<file path="src/rtl/pixel_stream_pkg.sv">
// Shared types and constants for the pixel stream buffer: FIFO entry layout,
// output framing states, the RGB332 palette and the pointer-width helper.
package pixel_stream_pkg;

    localparam int DATA_WIDTH = 4;
    localparam int OUT_WIDTH  = 2 * DATA_WIDTH;

    typedef struct packed {
        logic [OUT_WIDTH-1:0] data;
        logic                 sop;
        logic                 eop;
    } fifo_entry_t;

    typedef enum logic {
        OUT_IDLE = 1'b0,
        OUT_PKT  = 1'b1
    } framing_state_t;

    // 16-colour table in RGB332 (RRRGGGBB), EGA-like ordering.
    localparam logic [7:0] PALETTE [16] = '{
        8'h00, 8'h02, 8'h10, 8'h12,
        8'h80, 8'h82, 8'h90, 8'hB6,
        8'h49, 8'h03, 8'h1C, 8'h1F,
        8'hE0, 8'hE3, 8'hFC, 8'hFF
    };

    // One extra bit beyond the index so full and empty can be told apart.
    function automatic int ptr_w(input int depth);
        return $clog2(depth) + 1;
    endfunction

endpackage

</file>
<file path="src/rtl/pixel_stream_buffer_if.sv">
// Request side (iterator/solver) and Avalon-ST video source side of the
// pixel stream buffer, bundled with slave (buffer) and master (driver) views.
interface pixel_stream_buffer_if;
    import pixel_stream_pkg::*;

    logic                  in_valid;
    logic                  in_start;
    logic                  in_end;
    logic                  in_ready;
    logic [DATA_WIDTH-1:0] rd_data;
    logic                  out_valid;
    logic                  out_ready;
    logic                  out_start;
    logic                  out_end;
    logic [OUT_WIDTH-1:0]  out_data;
    logic                  framing_err;

    modport slave (
        input  in_valid, in_start, in_end, rd_data, out_ready,
        output in_ready, out_valid, out_start, out_end, out_data, framing_err
    );

    modport master (
        output in_valid, in_start, in_end, rd_data, out_ready,
        input  in_ready, out_valid, out_start, out_end, out_data, framing_err
    );

endinterface

</file>
<file path="src/rtl/pixel_stream_fifo.sv">
// Show-ahead synchronous FIFO: head always presents the oldest entry, count
// reports occupancy. A push together with a pop is accepted even when full.
module pixel_stream_fifo
    import pixel_stream_pkg::*;
#(
    parameter int DEPTH = 8,
    parameter int WIDTH = 10
) (
    input  logic                     clock,
    input  logic                     reset,
    input  logic                     push,
    input  logic [WIDTH-1:0]         push_data,
    input  logic                     pop,
    output logic [WIDTH-1:0]         head,
    output logic                     empty,
    output logic [$clog2(DEPTH):0]   count
);

    localparam int PTR_W = ptr_w(DEPTH);
    localparam int IDX_W = PTR_W - 1;

    logic [WIDTH-1:0] mem [DEPTH];
    logic [PTR_W-1:0] wr_ptr_reg;
    logic [PTR_W-1:0] rd_ptr_reg;
    logic [PTR_W-1:0] wr_ptr_next;
    logic [PTR_W-1:0] rd_ptr_next;
    logic             full;
    logic             do_push;
    logic             do_pop;

    assign empty = (wr_ptr_reg == rd_ptr_reg);
    assign full  = (wr_ptr_reg[PTR_W-1] != rd_ptr_reg[PTR_W-1]) &&
                   (wr_ptr_reg[IDX_W-1:0] == rd_ptr_reg[IDX_W-1:0]);

    assign do_pop  = pop && !empty;
    assign do_push = push && (!full || do_pop);

    always_comb begin
        wr_ptr_next = wr_ptr_reg + PTR_W'(do_push);
        rd_ptr_next = rd_ptr_reg + PTR_W'(do_pop);
    end

    always_ff @(posedge clock or posedge reset) begin
        if (reset) begin
            wr_ptr_reg <= '0;
            rd_ptr_reg <= '0;
        end else begin
            wr_ptr_reg <= wr_ptr_next;
            rd_ptr_reg <= rd_ptr_next;
        end
    end

    // Storage carries no reset; stale contents are never visible because the
    // consumer gates everything with empty.
    always_ff @(posedge clock) begin
        if (do_push) begin
            mem[wr_ptr_reg[IDX_W-1:0]] <= push_data;
        end
    end

    assign head  = mem[rd_ptr_reg[IDX_W-1:0]];
    assign count = wr_ptr_reg - rd_ptr_reg;

endmodule

</file>
<file path="src/rtl/pixel_stream_buffer.sv">
// Tracks pixel requests through the solver read latency, buffers the results
// and drives a credit-backpressured Avalon-ST video source. PIXEL_PALETTE_EN
// replaces nibble duplication with a PALETTE lookup at FIFO push.
module pixel_stream_buffer
    import pixel_stream_pkg::*;
#(
    parameter int READ_LATENCY = 2,
    parameter int DEPTH        = 8
) (
    input  logic                 clock,
    input  logic                 reset,
    pixel_stream_buffer_if.slave bus
);

    localparam int CNT_W = ptr_w(DEPTH);

    logic                    accept;
    logic                    in_ready;
    logic                    pop;
    logic                    empty;
    logic                    exit_valid;
    logic [CNT_W-1:0]        fifo_count;
    logic [CNT_W-1:0]        inflight_count_reg;
    logic [CNT_W-1:0]        inflight_count_next;
    logic [CNT_W:0]          outstanding;
    logic [READ_LATENCY-1:0] pipe_valid_reg;
    logic [READ_LATENCY-1:0] pipe_start_reg;
    logic [READ_LATENCY-1:0] pipe_end_reg;
    fifo_entry_t             push_entry;
    fifo_entry_t             head_entry;
    framing_state_t          state_reg;
    framing_state_t          state_next;
    logic                    err_reg;
    logic                    err_next;

    // Credits: every accepted pixel owns a FIFO slot from acceptance until pop,
    // so a push can never meet a full FIFO. Only registered counters feed this.
    assign outstanding = {1'b0, inflight_count_reg} + {1'b0, fifo_count};
    assign in_ready    = (outstanding < (CNT_W+1)'(DEPTH));
    assign accept      = bus.in_valid && in_ready;
    assign bus.in_ready = in_ready;

    genvar gi;
    generate
        for (gi = 0; gi < READ_LATENCY; gi++) begin : g_pipe
            if (gi == 0) begin : g_first
                always_ff @(posedge clock or posedge reset) begin
                    if (reset) begin
                        pipe_valid_reg[gi] <= 1'b0;
                        pipe_start_reg[gi] <= 1'b0;
                        pipe_end_reg[gi]   <= 1'b0;
                    end else begin
                        pipe_valid_reg[gi] <= accept;
                        pipe_start_reg[gi] <= accept && bus.in_start;
                        pipe_end_reg[gi]   <= accept && bus.in_end;
                    end
                end
            end else begin : g_rest
                always_ff @(posedge clock or posedge reset) begin
                    if (reset) begin
                        pipe_valid_reg[gi] <= 1'b0;
                        pipe_start_reg[gi] <= 1'b0;
                        pipe_end_reg[gi]   <= 1'b0;
                    end else begin
                        pipe_valid_reg[gi] <= pipe_valid_reg[gi-1];
                        pipe_start_reg[gi] <= pipe_start_reg[gi-1];
                        pipe_end_reg[gi]   <= pipe_end_reg[gi-1];
                    end
                end
            end
        end
    endgenerate

    assign exit_valid = pipe_valid_reg[READ_LATENCY-1];

    always_comb begin
        inflight_count_next = inflight_count_reg + CNT_W'(accept) - CNT_W'(exit_valid);
    end

    always_ff @(posedge clock or posedge reset) begin
        if (reset) begin
            inflight_count_reg <= '0;
        end else begin
            inflight_count_reg <= inflight_count_next;
        end
    end

    // Solver data is only meaningful while the pipe exit is valid; it is
    // captured that same cycle.
    always_comb begin
        push_entry = '0;
`ifdef PIXEL_PALETTE_EN
        push_entry.data = PALETTE[bus.rd_data];
`else
        push_entry.data = {bus.rd_data, bus.rd_data};
`endif
        push_entry.sop = pipe_start_reg[READ_LATENCY-1];
        push_entry.eop = pipe_end_reg[READ_LATENCY-1];
    end

    pixel_stream_fifo #(
        .DEPTH (DEPTH),
        .WIDTH ($bits(fifo_entry_t))
    ) u_fifo (
        .clock     (clock),
        .reset     (reset),
        .push      (exit_valid),
        .push_data (push_entry),
        .pop       (pop),
        .head      (head_entry),
        .empty     (empty),
        .count     (fifo_count)
    );

    assign pop           = !empty && bus.out_ready;
    assign bus.out_valid = !empty;
    assign bus.out_data  = empty ? '0 : head_entry.data;
    assign bus.out_start = !empty && head_entry.sop;
    assign bus.out_end   = !empty && head_entry.eop;

    always_ff @(posedge clock or posedge reset) begin
        if (reset) begin
            state_reg <= OUT_IDLE;
            err_reg   <= 1'b0;
        end else begin
            state_reg <= state_next;
            err_reg   <= err_next;
        end
    end

    // Framing advances only on beats the sink actually takes.
    always_comb begin
        state_next = state_reg;
        err_next   = err_reg;
        if (pop) begin
            case (state_reg)
                OUT_IDLE: begin
                    if (!head_entry.sop) begin
                        err_next = 1'b1;
                    end else if (!head_entry.eop) begin
                        state_next = OUT_PKT;
                    end
                end
                OUT_PKT: begin
                    if (head_entry.sop) begin
                        err_next = 1'b1;
                    end
                    if (head_entry.eop) begin
                        state_next = OUT_IDLE;
                    end
                end
                default: state_next = OUT_IDLE;
            endcase
        end
    end

    assign bus.framing_err = err_reg;

endmodule

</file>
<file path="src/flat_wrapper.sv">
// flat-port wrapper written by rule: the top's interface ports become plain ports
module pixel_stream_buffer_flat import pixel_stream_pkg::*;
#(
    parameter int READ_LATENCY = 2,
    parameter int DEPTH        = 8
)
  (clock, reset, bus_in_valid, bus_in_start, bus_in_end, bus_rd_data, bus_out_ready, bus_in_ready, bus_out_valid, bus_out_start, bus_out_end, bus_out_data, bus_framing_err);
  pixel_stream_buffer_if bus_i ();
  input  logic clock;
  input  logic reset;
  input wire logic [$bits(bus_i.in_valid)-1:0] bus_in_valid;
  input wire logic [$bits(bus_i.in_start)-1:0] bus_in_start;
  input wire logic [$bits(bus_i.in_end)-1:0] bus_in_end;
  input wire logic [$bits(bus_i.rd_data)-1:0] bus_rd_data;
  input wire logic [$bits(bus_i.out_ready)-1:0] bus_out_ready;
  output wire logic [$bits(bus_i.in_ready)-1:0] bus_in_ready;
  output wire logic [$bits(bus_i.out_valid)-1:0] bus_out_valid;
  output wire logic [$bits(bus_i.out_start)-1:0] bus_out_start;
  output wire logic [$bits(bus_i.out_end)-1:0] bus_out_end;
  output wire logic [$bits(bus_i.out_data)-1:0] bus_out_data;
  output wire logic [$bits(bus_i.framing_err)-1:0] bus_framing_err;
  assign bus_i.in_valid = bus_in_valid;
  assign bus_i.in_start = bus_in_start;
  assign bus_i.in_end = bus_in_end;
  assign bus_i.rd_data = bus_rd_data;
  assign bus_i.out_ready = bus_out_ready;
  assign bus_in_ready = bus_i.in_ready;
  assign bus_out_valid = bus_i.out_valid;
  assign bus_out_start = bus_i.out_start;
  assign bus_out_end = bus_i.out_end;
  assign bus_out_data = bus_i.out_data;
  assign bus_framing_err = bus_i.framing_err;
  pixel_stream_buffer #(.READ_LATENCY(READ_LATENCY), .DEPTH(DEPTH)) u_core (.clock(clock), .reset(reset), .bus(bus_i));
endmodule
</file>
<file path="config.mk">
export PLATFORM = ihp-sg13g2
export DESIGN_NAME = pixel_stream_buffer_flat
export DESIGN_NICKNAME = d
export VERILOG_FILES = /design/src/rtl/pixel_stream_pkg.sv /design/src/rtl/pixel_stream_buffer_if.sv /design/src/rtl/pixel_stream_fifo.sv /design/src/rtl/pixel_stream_buffer.sv /design/src/flat_wrapper.sv
export SDC_FILE = /design/constraint.sdc
export NUM_CORES = 1
export LEC_CHECK = 0
export BUFFER_PORTS_ARGS = -buffer_cell sg13g2_buf_2
export CORE_UTILIZATION = 55
export DETAILED_ROUTE_END_ITERATION = 8
export GPL_ROUTABILITY_DRIVEN = 0
export PLACE_DENSITY_LB_ADDON = 0.2
export SETUP_SLACK_MARGIN = 0.2
export SLEW_MARGIN = 15
export SYNTH_ARGS = -nofsm -noshare
export SYNTH_HDL_FRONTEND = slang
export SYNTH_SLANG_ARGS = --single-unit
</file>
<file path="constraint.sdc">
create_clock -name clock -period 3.21 [get_ports clock]
set_clock_uncertainty 0.05 [all_clocks]
set_input_delay 0.4815 -clock clock [delete_from_list [all_inputs] [get_ports clock]]
set_output_delay 0.4815 -clock clock [all_outputs]
set_load 0.01 [all_outputs]
</file>
; ---- Word level (Yosys, flattened, before mapping)
; Memory sizes are Yosys's and may differ from the RTL's.
; Cells that the tools add are included.
; Widths: inputs -> output; s select.
[word_totals]
register_bits = 20
ram_bits = 80
wordCells = 47
mem_count = 1
[op_classes]
add_sub_neg = 6
magnitude_cmp = 1
eq_ne = 5
n_mux = 9
n_bitwise = 1
n_reduce_logical = 13
[mem_list]
columns = name, depth, word_bits, read_ports, rd_clocked_by_memory_dff, wr, line
row1 = u_core.u_fifo.mem, 8, 10, 1, 0, 1, pixel_stream_fifo.sv:22  ; logic [WIDTH-1:0] mem [DEPTH];
[ops]
columns = cell, count
row1 = $add 4x1->4, 3
row2 = $logic_and 1x1->1, 9
row3 = $mux 8, 1
row4 = $mux 1, 6
row5 = $add 4x4->5, 1
row6 = $lt 5x4->1 const B, 1
row7 = $eq 4x4->1, 1
row8 = $pmux 1 s2, 2
row9 = $sub 4x1->4, 1
row10 = $sub 4x4->4, 1
row11 = $eq 3x3->1, 1
row12 = $reduce_and 3->1, 1
row13 = $logic_not 1->1, 2
row14 = $ne 2x1->1 const B, 1
row15 = $ne 2x2->1 const B, 1
row16 = $logic_or 1x1->1, 1
row17 = $ne 1x1->1, 1
row18 = $not 1->1, 1

; ---- Longest topological paths before layout
; Gate-level depths: netlist of the first run.
[depth]
word_depth = 8
mapped_depth = 9
mapped_depth_nobuf = 7

; ---- Modules after synthesis
; From an unflattened synthesis of the first run, not the netlist that was laid out.
[unflattened]
hier_cells = 359
hier_area_um2 = 8881.4
[by_module_without_submodules]
columns = module, n_inst, cells_each, area_each_um2
row1 = pixel_stream_fifo, 1, 290, 7729.3
row2 = pixel_stream_buffer, 1, 69, 1152.1

; ---- Worst setup path before layout of the first run
; No wires, ideal clock.
[synth_timing]
path_kind = reg-to-output
start = reg u_core.u_fifo.rd_ptr_reg[2]
end = out bus_out_data[4]
arrival_time_ps = 1199
t_required_ps = 2678
slack_ps = 1480
stages_incl_launch_ff = 8
cell_sequence = dfrbpq_1 -> buf_16 -> buf_1 -> mux4_1 -> nor2b_1 -> a21oi_1 -> nor2_1 -> buf_1
[synth_via]
elab_chain_cells = 2
[synth_lines]
columns = item, line
row1 = start: declaration, pixel_stream_fifo.sv:24  ; logic [PTR_W-1:0] rd_ptr_reg;
row2 = start signal: assignment, pixel_stream_fifo.sv:49  ; rd_ptr_reg <= rd_ptr_next;
row3 = $mem_v2 8x10 / $eq 4x4->1 (equally long branches), n/a
row4 = $mux 8 (*), pixel_stream_buffer.sv:117  ; assign bus.out_data = empty ? '0 : head_entry.data;
row5 = end: declaration, flat_wrapper.sv:20  ; output wire logic [$bits(bus_i.out_data)-1:0] bus_out_data;
; Every way passes the cells marked *; elsewhere a longest branch is shown, timed or not.

; ---- Final worst setup path of the first run
[layout_timing]
start = reg u_core.u_fifo.rd_ptr_reg[0]
end = out bus_out_data[5]
; The elaborated chain is that of the path after synthesis.

==> results of run 1 <==
-- cell usage after synthesis --
| library cell | instances |
|---|---|
| mux4_1 | 12 |
| buf_8 | 2 |
| xnor2_1 | 10 |
| nor4_1 | 2 |
| a21oi_2 | 1 |
| inv_1 | 9 |
| buf_2 | 1 |
| tiehi | 1 |
| nor2b_1 | 11 |
| buf_16 | 2 |
| nor4_2 | 2 |
| a21oi_1 | 11 |
| nand2b_2 | 1 |
| mux2_1 | 51 |
| nand4_1 | 3 |
| or4_1 | 4 |
| xor2_1 | 5 |
| buf_4 | 3 |
| buf_1 | 13 |
| or3_1 | 1 |
| a21o_1 | 2 |
| nand2_1 | 10 |
| nor3_1 | 4 |
| o21ai_1 | 9 |
| and3_1 | 1 |
| nor2_2 | 2 |
| nand2b_1 | 6 |
| nor2_1 | 12 |
| nor3_2 | 1 |
| and2_1 | 10 |
| dfrbpq_1 | 68 |
| a221oi_1 | 3 |
| nand3_1 | 6 |
-- cell type report --
cell class              count  share of cell area, %
repair buffers             37                  4.351
clock buffers              17                  5.529
tie cells                  48                  4.914
multi-input cells         180                  36.60
flip-flops and latches     68                  46.99
clock inverters            12                 0.9214
inverters                   9                 0.6911
-- metrics by stage --
step	total power (W)	util (%)	hold slack [ns]
CTS	0.001796	65.48	0.1432
global route	0.001839	65.48	0.1477
detailed placement	0.001171	61.25	0.1342
floorplan	0.001163	-	0.1336
global placement	0.001171	61.25	0.1347
finish	0.001788	65.48	0.1428
-- logic make-up (layout without fill, tap and decap cells) --
kind of cell / after synthesis / after routing / synth area share [%]
simple gates: 76 / 76 / 11.64
other cells: 1 / 48 / 0.1158
xor+xnor: 15 / 15 / 3.474
compound gates: 26 / 26 / 4.227
mux: 63 / 63 / 22.06
buf+inv: 30 / 75 / 5.327
flops: 68 / 68 / 53.16
-- where the power goes --
group,internal (W),switching [W]
Sequential,0.00114,0
Clock,0.000386,0.000241
Combinational,0.00000348,0.0000136
Total,0.00153,0.000254
-- critical path: stages, from the launching register on --
cell      delay [ns]
dfrbpq_1        0.22
buf_1           0.15
buf_1           0.23
buf_1           0.24
mux4_1          0.18
nor2b_1         0.08
a21oi_1         0.07
nor2_1          0.05
buf_2           0.09
-- path summary, 6_finish.rpt --
| path | start | to | depth (start not counted) |
|---|---|---|---|
| setup / recovery | u_core.u_fifo.rd_ptr_reg[0] | bus_out_data[5] | 8 |
| hold / removal | u_core.pipe_end_reg[0] | u_core.pipe_end_reg[1] | 0 |
| setup reg to reg | u_core.u_fifo.wr_ptr_reg[2] | u_core.u_fifo.mem[2][1] | 6 |
| hold reg to reg | u_core.pipe_end_reg[0] | u_core.pipe_end_reg[1] | 0 |
| max in group asynchronous | reset | u_core.u_fifo.rd_ptr_reg[1] | 3 |
| min in group asynchronous | reset | u_core.pipe_start_reg[1] | 2 |
-- routing by layer --
metal   vias up  part of all wire, %  global-route usage, %
Metal1     1169                    -                      -
Metal4        2                  1.1                      0
Metal5        -                 0.17                      0
Metal2      963                   55                  17.80
Metal3       29                   44                  11.31
==> results.cfg, run 1 <==
[setup_path]
r2r_slack_ns = 1.44
crit_arrival_ns = 1.65
endpoint_kind = primary output
cp_max_fo = 8
critPathLaunchType = flip-flop
critical_path_required_ns = 2.68
crit_type = reg -> out

[yosys]
postSynthAreaPerCell_um2 = 22.46
synth_area_leaders = dfrbpq_1 (53%), mux2_1 (15%), mux4_1 (7.3%)
synth.distinct_cells = 33
synthCells = 279
ys_ff_latch = 68
ys_seq_area_share_pct = 53.16
synth_top_cell_area_share_pct = 53.16
yosys_warnings = 1
synth_area_leader_cell = dfrbpq_1
netlist_area_um2 = 6267

[finish]
seqCellArea_um2 = 3331
antenna_cells = 0
multi_input_area_um2 = 2595
layout_commonest_cell = dfrbpq_1
syn2layout_area_growth_pct = 13.12
fin_cells = 371
final_cell_mix = dfrbpq_1 (68), mux2_1 (51), tiehi (48), buf_2 (22), inv_1 (21)
nNetsFinal = 371
design_area_um2 = 7089
n_fill_cell = 504
drive_gt1_share_pct = 12.40
largest_register_ffs = 48

[detailed_routing]
drt_wl_total_mm = 9.607
metal2Wirelength_mm = 5.260
viasPerCell = 5.830
routedWlPerCell_um = 25.89
num_vias = 2163
metal3_length_mm = 4.219
dr.pass1.iters = 4
drc_errors = 0
wl_metal4_um = 110
ant_nets = 0
drt_iter0_drc = 135

[clock_tree]
post-cts-setup-buffers = 0
clk_pin_slew_ns = 0.03
cts_tree = built
clockBufferDepth = 2
cts-root-buf = buf_4
cts_sinks = 68
cts_max_level = 4
hold_buffers = 0
postCtsResizedCells = 0
clock_latency_ns = 0.33
numCtsBuffers = 17

[floorplan]
ios = 23
rows = 27
fp.coreArea_um2 = 10830
taps = 0
dieArea_um2 = 20090
initial_core_util_pct = 57.89
dieWidth_um = 141.7
die-height_um = 141.7

[placed_design]
placed_cell_area_um2 = 6632
portBuffers = 22
pre_cts_slack_ns = 1.386
dp.cells = 342
dp_hpwl_mm = 7.082

[status]
failed_checks = max-fanout violations
status = complete, but fails checks

[sta]
hold_viol_final = 0
period_needed_ns = 2.178
drv_fanout = 1
max_freq_mhz = 459.1
grt_setup_unrepaired = no
worst_pin_slew_ns = 0.5465
finalSetupTns_ns = 0
slew_headroom_pct = 78.20
setup_viol = 0
finalCritPeriodShare_pct = 67.86
fin_ws_ns = 1.032
drv_slew = 0

[flow_run]
cap_violations = 0

[pwr]
peakVddDrop_mv = 2.658
leakage_nw = 276.4
power_density_nw_per_um2 = 252.2

[global_route]
gr-total-overflow = 0
antenna_found_initial = 0
grt_pass1_vias = 2315
grt_max_degree = 17
track_usage_pct = 7.097
grt_pass1_wl_mm = 15.36

[hold_path]
hp-class = reg -> reg
Note: power is estimated with default switching activity, not from simulation.
==> run 2, diff against run 1 <==
--- a/config.mk
+++ b/config.mk
@@ -6,7 +6,7 @@
 export NUM_CORES = 1
 export LEC_CHECK = 0
 export BUFFER_PORTS_ARGS = -buffer_cell sg13g2_buf_2
-export CORE_UTILIZATION = 55
+export CORE_UTILIZATION = 54
 export DETAILED_ROUTE_END_ITERATION = 8
 export GPL_ROUTABILITY_DRIVEN = 0
 export PLACE_DENSITY_LB_ADDON = 0.2
==> constraint.sdc (replaced) <==
create_clock -name clock -period 1.8 [get_ports clock]
set_clock_uncertainty 0.05 [all_clocks]
set_input_delay 0.27 -clock clock [delete_from_list [all_inputs] [get_ports clock]]
set_output_delay 0.27 -clock clock [all_outputs]
set_load 0.01 [all_outputs]
==> results.cfg, run 2 (synthesis gave the netlist of run 1 again) <==
[status]
status = complete, but fails checks
failed_checks = max-fanout violations

[sta]
max_freq_mhz = 603.2
period_needed_ns = 1.658
grt_setup_unrepaired = yes
worst_pin_slew_ns = 0.2514
slew_headroom_pct = 89.97
setup_viol = 0
drv_slew = 0
finalCritPeriodShare_pct = 92.10
hold_viol_final = 0
finalSetupTns_ns = 0
drv_fanout = 1

[setup_path]
crit_buf_inv = 3
crit_arrival_ns = 1.34
r2r_slack_ns = 0.16
critPathSlowestCell = mux4_1
critPathLaunchType = flip-flop
worstPathCellList = buf_1, buf_8, mux4_1, mux2_1, and2_1, buf_2
critical_path_required_ns = 1.48
crit_type = reg -> out
cp_max_fo = 6
crit_family = multiplexers
endpoint_kind = primary output
cp_slowest_stage_delay_ns = 0.23

[floorplan]
fp.coreArea_um2 = 11330
initial_core_util_pct = 55.32
die-height_um = 142.7
dieWidth_um = 142.7
rows = 28
taps = 0
ios = 23
dieArea_um2 = 20370

[pwr]
clkPwrFrac_pct = 35.2
switchingPower_w = 0.0004602
power_frac_comb_pct = 0.9
leakage_nw = 279.2
peakVddDrop_mv = 3.142
total_power_w = 0.003195
p_seq_share_pct = 63.8
intPower_w = 0.002734
sw_frac_of_total_pct = 14.40
power_density_nw_per_um2 = 419.1

[placed_design]
portBuffers = 22
dp_hpwl_mm = 7.119
dp.cells = 349

[clock_tree]
cts_tree = built
numCtsBuffers = 17
cts_max_level = 4
clockBufferDepth = 2
cts-root-buf = buf_4
cts_sinks = 68
clock_latency_ns = 0.33
clk_pin_slew_ns = 0.03

[finish]
largest_register_ffs = 48
fin_cells = 406
drive_gt1_share_pct = 22.66
syn2layout_area_growth_pct = 21.63
antenna_cells = 0
nNetsFinal = 406
layout_commonest_cell = dfrbpq_1
final_cell_mix = dfrbpq_1 (63), mux2_1 (51), tiehi (48), buf_2 (32), buf_1 (26)
fin_util_pct = 67.28

[detailed_routing]
drt_wl_total_mm = 10.59
drt_iter0_drc = 131
ant_nets = 0
num_vias = 2379
drc_errors = 0
dr.pass1.iters = 4
routedWlPerCell_um = 26.09
viasPerCell = 5.860

[global_route]
grt_pass1_vias = 2432
antenna_found_initial = 0
track_usage_pct = 7.301
gr-total-overflow = 0
grt_max_degree = 17
grt_pass1_wl_mm = 16.13

[flow_run]
cap_violations = 0

[hold_path]
hp-class = in -> reg
run 2: cell count changes in the layout (fill, tap and decap cells not counted), moves of 4 or more:
cell      delta
nor2_1       -4
dfrbpq_1     -5
nor2_2       +4
buf_4        +7
buf_2       +10
dfrbpq_2     +5
buf_1       +11
buf_8        +7
run 2: final cells by class:
type                            count  area (um2)
Sequential cell                    68        3340
Tie cell                           48       348.4
Clock buffer                       17       391.9
Timing Repair Buffer               72       745.7
Fill cell                         534        3707
Multi-Input combinational cell    180        2674
Inverter                            9       56.25
Clock inverter                     12       65.32
run 2: per-layer routing:
layer   wire [um]  track usage, %  vias to the layer above
Metal5          0               0                        -
Metal1          -               -                     1242
Metal3       4636           11.83                       81
Metal2       5442           17.84                     1056
Metal4        513          0.2066                        0
run 2: path summary, 6_finish.rpt:
kind	startpoint	endpoint	cells past startpoint
setup reg to reg	u_core.u_fifo.wr_ptr_reg[0]	u_core.u_fifo.mem[2][6]	11
hold / removal	bus_in_end	u_core.pipe_end_reg[0]	2
setup / recovery	u_core.u_fifo.rd_ptr_reg[2]	bus_out_start	6
hold reg to reg	u_core.pipe_end_reg[0]	u_core.pipe_end_reg[1]	0
min in group asynchronous	reset	u_core.exit_valid	2
max in group asynchronous	reset	u_core.u_fifo.rd_ptr_reg[0]	3
run 2: worst register-to-register path: cells and delay by family, from the launching register on:
family | cells | stage delay (ns)
simple gates | 5 | 0.60
buf+inv | 5 | 0.53
flops | 1 | 0.23
mux | 1 | 0.14
run 2: power by group through the flow:
stage	Combinational [W]	Clock, W	Sequential [W]
after floorplan	0.0000144	0	0.00206
after global placement	0.0000289	0	0.00206
after detailed placement	0.0000292	0	0.00206
after CTS	0.0000292	0.00114	0.00204
after global routing	0.0000347	0.00121	0.00204
final	0.0000303	0.00112	0.00204
run 2: timing repair:
| action | in CTS | in global routing |
|---|---|---|
| gates resized for setup | 35 | 19 |
| pin swaps | 12 | 9 |
| hold buffers | 0 | 0 |
| setup buffers | 10 | 18 |
| endpoints found under the setup margin | 15 | 66 |
run 2: stage by stage:
stage	hold WS [ns]	setup WS (ns)	instance area [um2]
2_1_floorplan	0.1336	0.2811	6608
3_3_place_gp	0.1347	0.2524	6686
3_5_place_dp	0.1356	0.2069	6686
4_1_cts	0.03049	0.1530	7386
5_1_grt	0.01326	0.02064	7622
6_report	0.04080	0.1421	7622
==> run 3, diff against run 2 <==
--- a/config.mk
+++ b/config.mk
@@ -6,6 +6,7 @@
 export NUM_CORES = 1
 export LEC_CHECK = 0
 export BUFFER_PORTS_ARGS = -buffer_cell sg13g2_buf_2
+export CORE_MARGIN = 20
 export CORE_UTILIZATION = 54
 export DETAILED_ROUTE_END_ITERATION = 8
 export GPL_ROUTABILITY_DRIVEN = 0
==> results.cfg, run 3 (synthesis gave the netlist of run 1 again) <==
[placed_design]
placed_cell_area_um2 = 6655
dp_hpwl_mm = 7.036
portBuffers = 22
pre_cts_slack_ns = 0.1511

[finish]
design_area_um2 = 7446
layout_commonest_cell = dfrbpq_1
drive_gt1_share_pct = 20.61
n_fill_cell = 511
antenna_cells = 0
syn2layout_area_growth_pct = 18.82
fin_util_pct = 67.86
largest_register_ffs = 48
multi_input_area_um2 = 2649
nNetsFinal = 393
seqCellArea_um2 = 3342
final_cell_mix = dfrbpq_1 (62), mux2_1 (51), tiehi (48), buf_2 (31), buf_8 (21)

[clock_tree]
cts_tree = built
clockBufferDepth = 2
cts_sinks = 68
clock_latency_ns = 0.34
numCtsBuffers = 17
cts-root-buf = buf_4
cts_max_level = 4
clk_pin_slew_ns = 0.03

[sta]
setup_viol = 0
grt_setup_unrepaired = yes
fin_ws_ns = 0.1339
drv_slew = 0
max_freq_mhz = 600.2
finalSetupTns_ns = 0
drv_fanout = 1
worst_pin_slew_ns = 0.3215
slew_headroom_pct = 87.18
period_needed_ns = 1.666
hold_viol_final = 0
whs_ns = 0.03288
finalCritPeriodShare_pct = 92.56

[detailed_routing]
drt_wl_total_mm = 10.24
ant_nets = 0
routedWlPerCell_um = 26.04
metal3_length_mm = 4.598
drt_iter0_drc = 83
wl_metal4_um = 257
metal2Wirelength_mm = 5.341
num_vias = 2340
viasPerCell = 5.954
drc_errors = 0
dr.pass1.iters = 4

[setup_path]
crit_arrival_ns = 1.35
crit_type = reg -> out
critPathLaunchType = flip-flop
critical_path_required_ns = 1.48
cp_max_fo = 4
endpoint_kind = primary output

[pwr]
power_density_nw_per_um2 = 430.1
sw_frac_of_total_pct = 14.58
peakVddDrop_mv = 6.230
switchingPower_w = 0.0004669
power_frac_comb_pct = 0.9
intPower_w = 0.002735
clkPwrFrac_pct = 35.4
leakage_nw = 264.6
p_seq_share_pct = 63.7

[global_route]
gr-total-overflow = 0
grt_pass1_vias = 2495
grt_max_degree = 17
grt_pass1_wl_mm = 16.03
track_usage_pct = 6.742
antenna_found_initial = 0

[hold_path]
hp-class = in -> reg

[floorplan]
dieArea_um2 = 21820
initial_core_util_pct = 57.11
fp.coreArea_um2 = 10970
taps = 0
rows = 27
ios = 23
die-height_um = 147.7
dieWidth_um = 147.7

[status]
failed_checks = max-fanout violations
status = complete, but fails checks

[flow_run]
cap_violations = 0
run 3: per-layer routing:
metal | vias to the layer above | part of all wire, % | GRT usage [%]
Metal1 | 1221 | - | -
Metal2 | 1062 | 52 | 16.63
Metal3 | 55 | 45 | 11.01
Metal4 | 2 | 2.5 | 0
Metal5 | - | 0.36 | 0
run 3: power groups by stage:
stage / Sequential [W] / Combinational (W) / Clock (W)
finish: 0.00204 / 0.0000303 / 0.00113
CTS: 0.00204 / 0.0000288 / 0.00114
global placement: 0.00206 / 0.0000285 / 0
floorplan: 0.00206 / 0.0000144 / 0
detailed placement: 0.00206 / 0.0000286 / 0
global route: 0.00204 / 0.0000354 / 0.00121
run 3: final timing paths:
check	from	end	slack, ns	cells after the start
worst min-delay path	bus_in_start	u_core.pipe_start_reg[0]	0.03	2
worst min register to register	u_core.pipe_end_reg[0]	u_core.pipe_end_reg[1]	0.14	0
min in group asynchronous	reset	u_core.inflight_count_reg[2]	0.25	2
worst max register to register	u_core.u_fifo.rd_ptr_reg[2]	u_core.u_fifo.mem[4][7]	0.25	9
worst max-delay path	u_core.u_fifo.wr_ptr_reg[1]	bus_in_ready	0.13	7
max in group asynchronous	reset	u_core.u_fifo.wr_ptr_reg[0]	1.15	3
run 3: cell type report:
cell class	count	area share [%]
sequential	68	44.88
multi-input combinational	180	35.58
timing repair buffer	59	7.992
clock buffer	17	5.263
tie	48	4.678
clock inverter	12	0.8772
inverter	9	0.7310
run 3: worst max-delay path, stage by stage (launching register included):
cell and delay, ns:
dfrbpq_2 0.20, buf_2 0.10, xnor2_1 0.12, a21oi_1 0.11, nor4_2 0.16, a221oi_1 0.13, nor3_1 0.10, buf_2 0.11
run 3: stage by stage:
stage	power (W)	std cells
floorplan	0.002075	326
global placement	0.002089	345
detailed placement	0.002089	345
CTS	0.003211	385
global route	0.003286	393
finish	0.003202	393
run 3: timing repair:
action | in CTS | in global routing
setup buffers | 11 | 8
gates cloned | 0 | 0
pin swaps | 8 | 9
gates resized for setup | 30 | 10
endpoints found under the setup margin | 15 | 47
hold buffers | 0 | 0
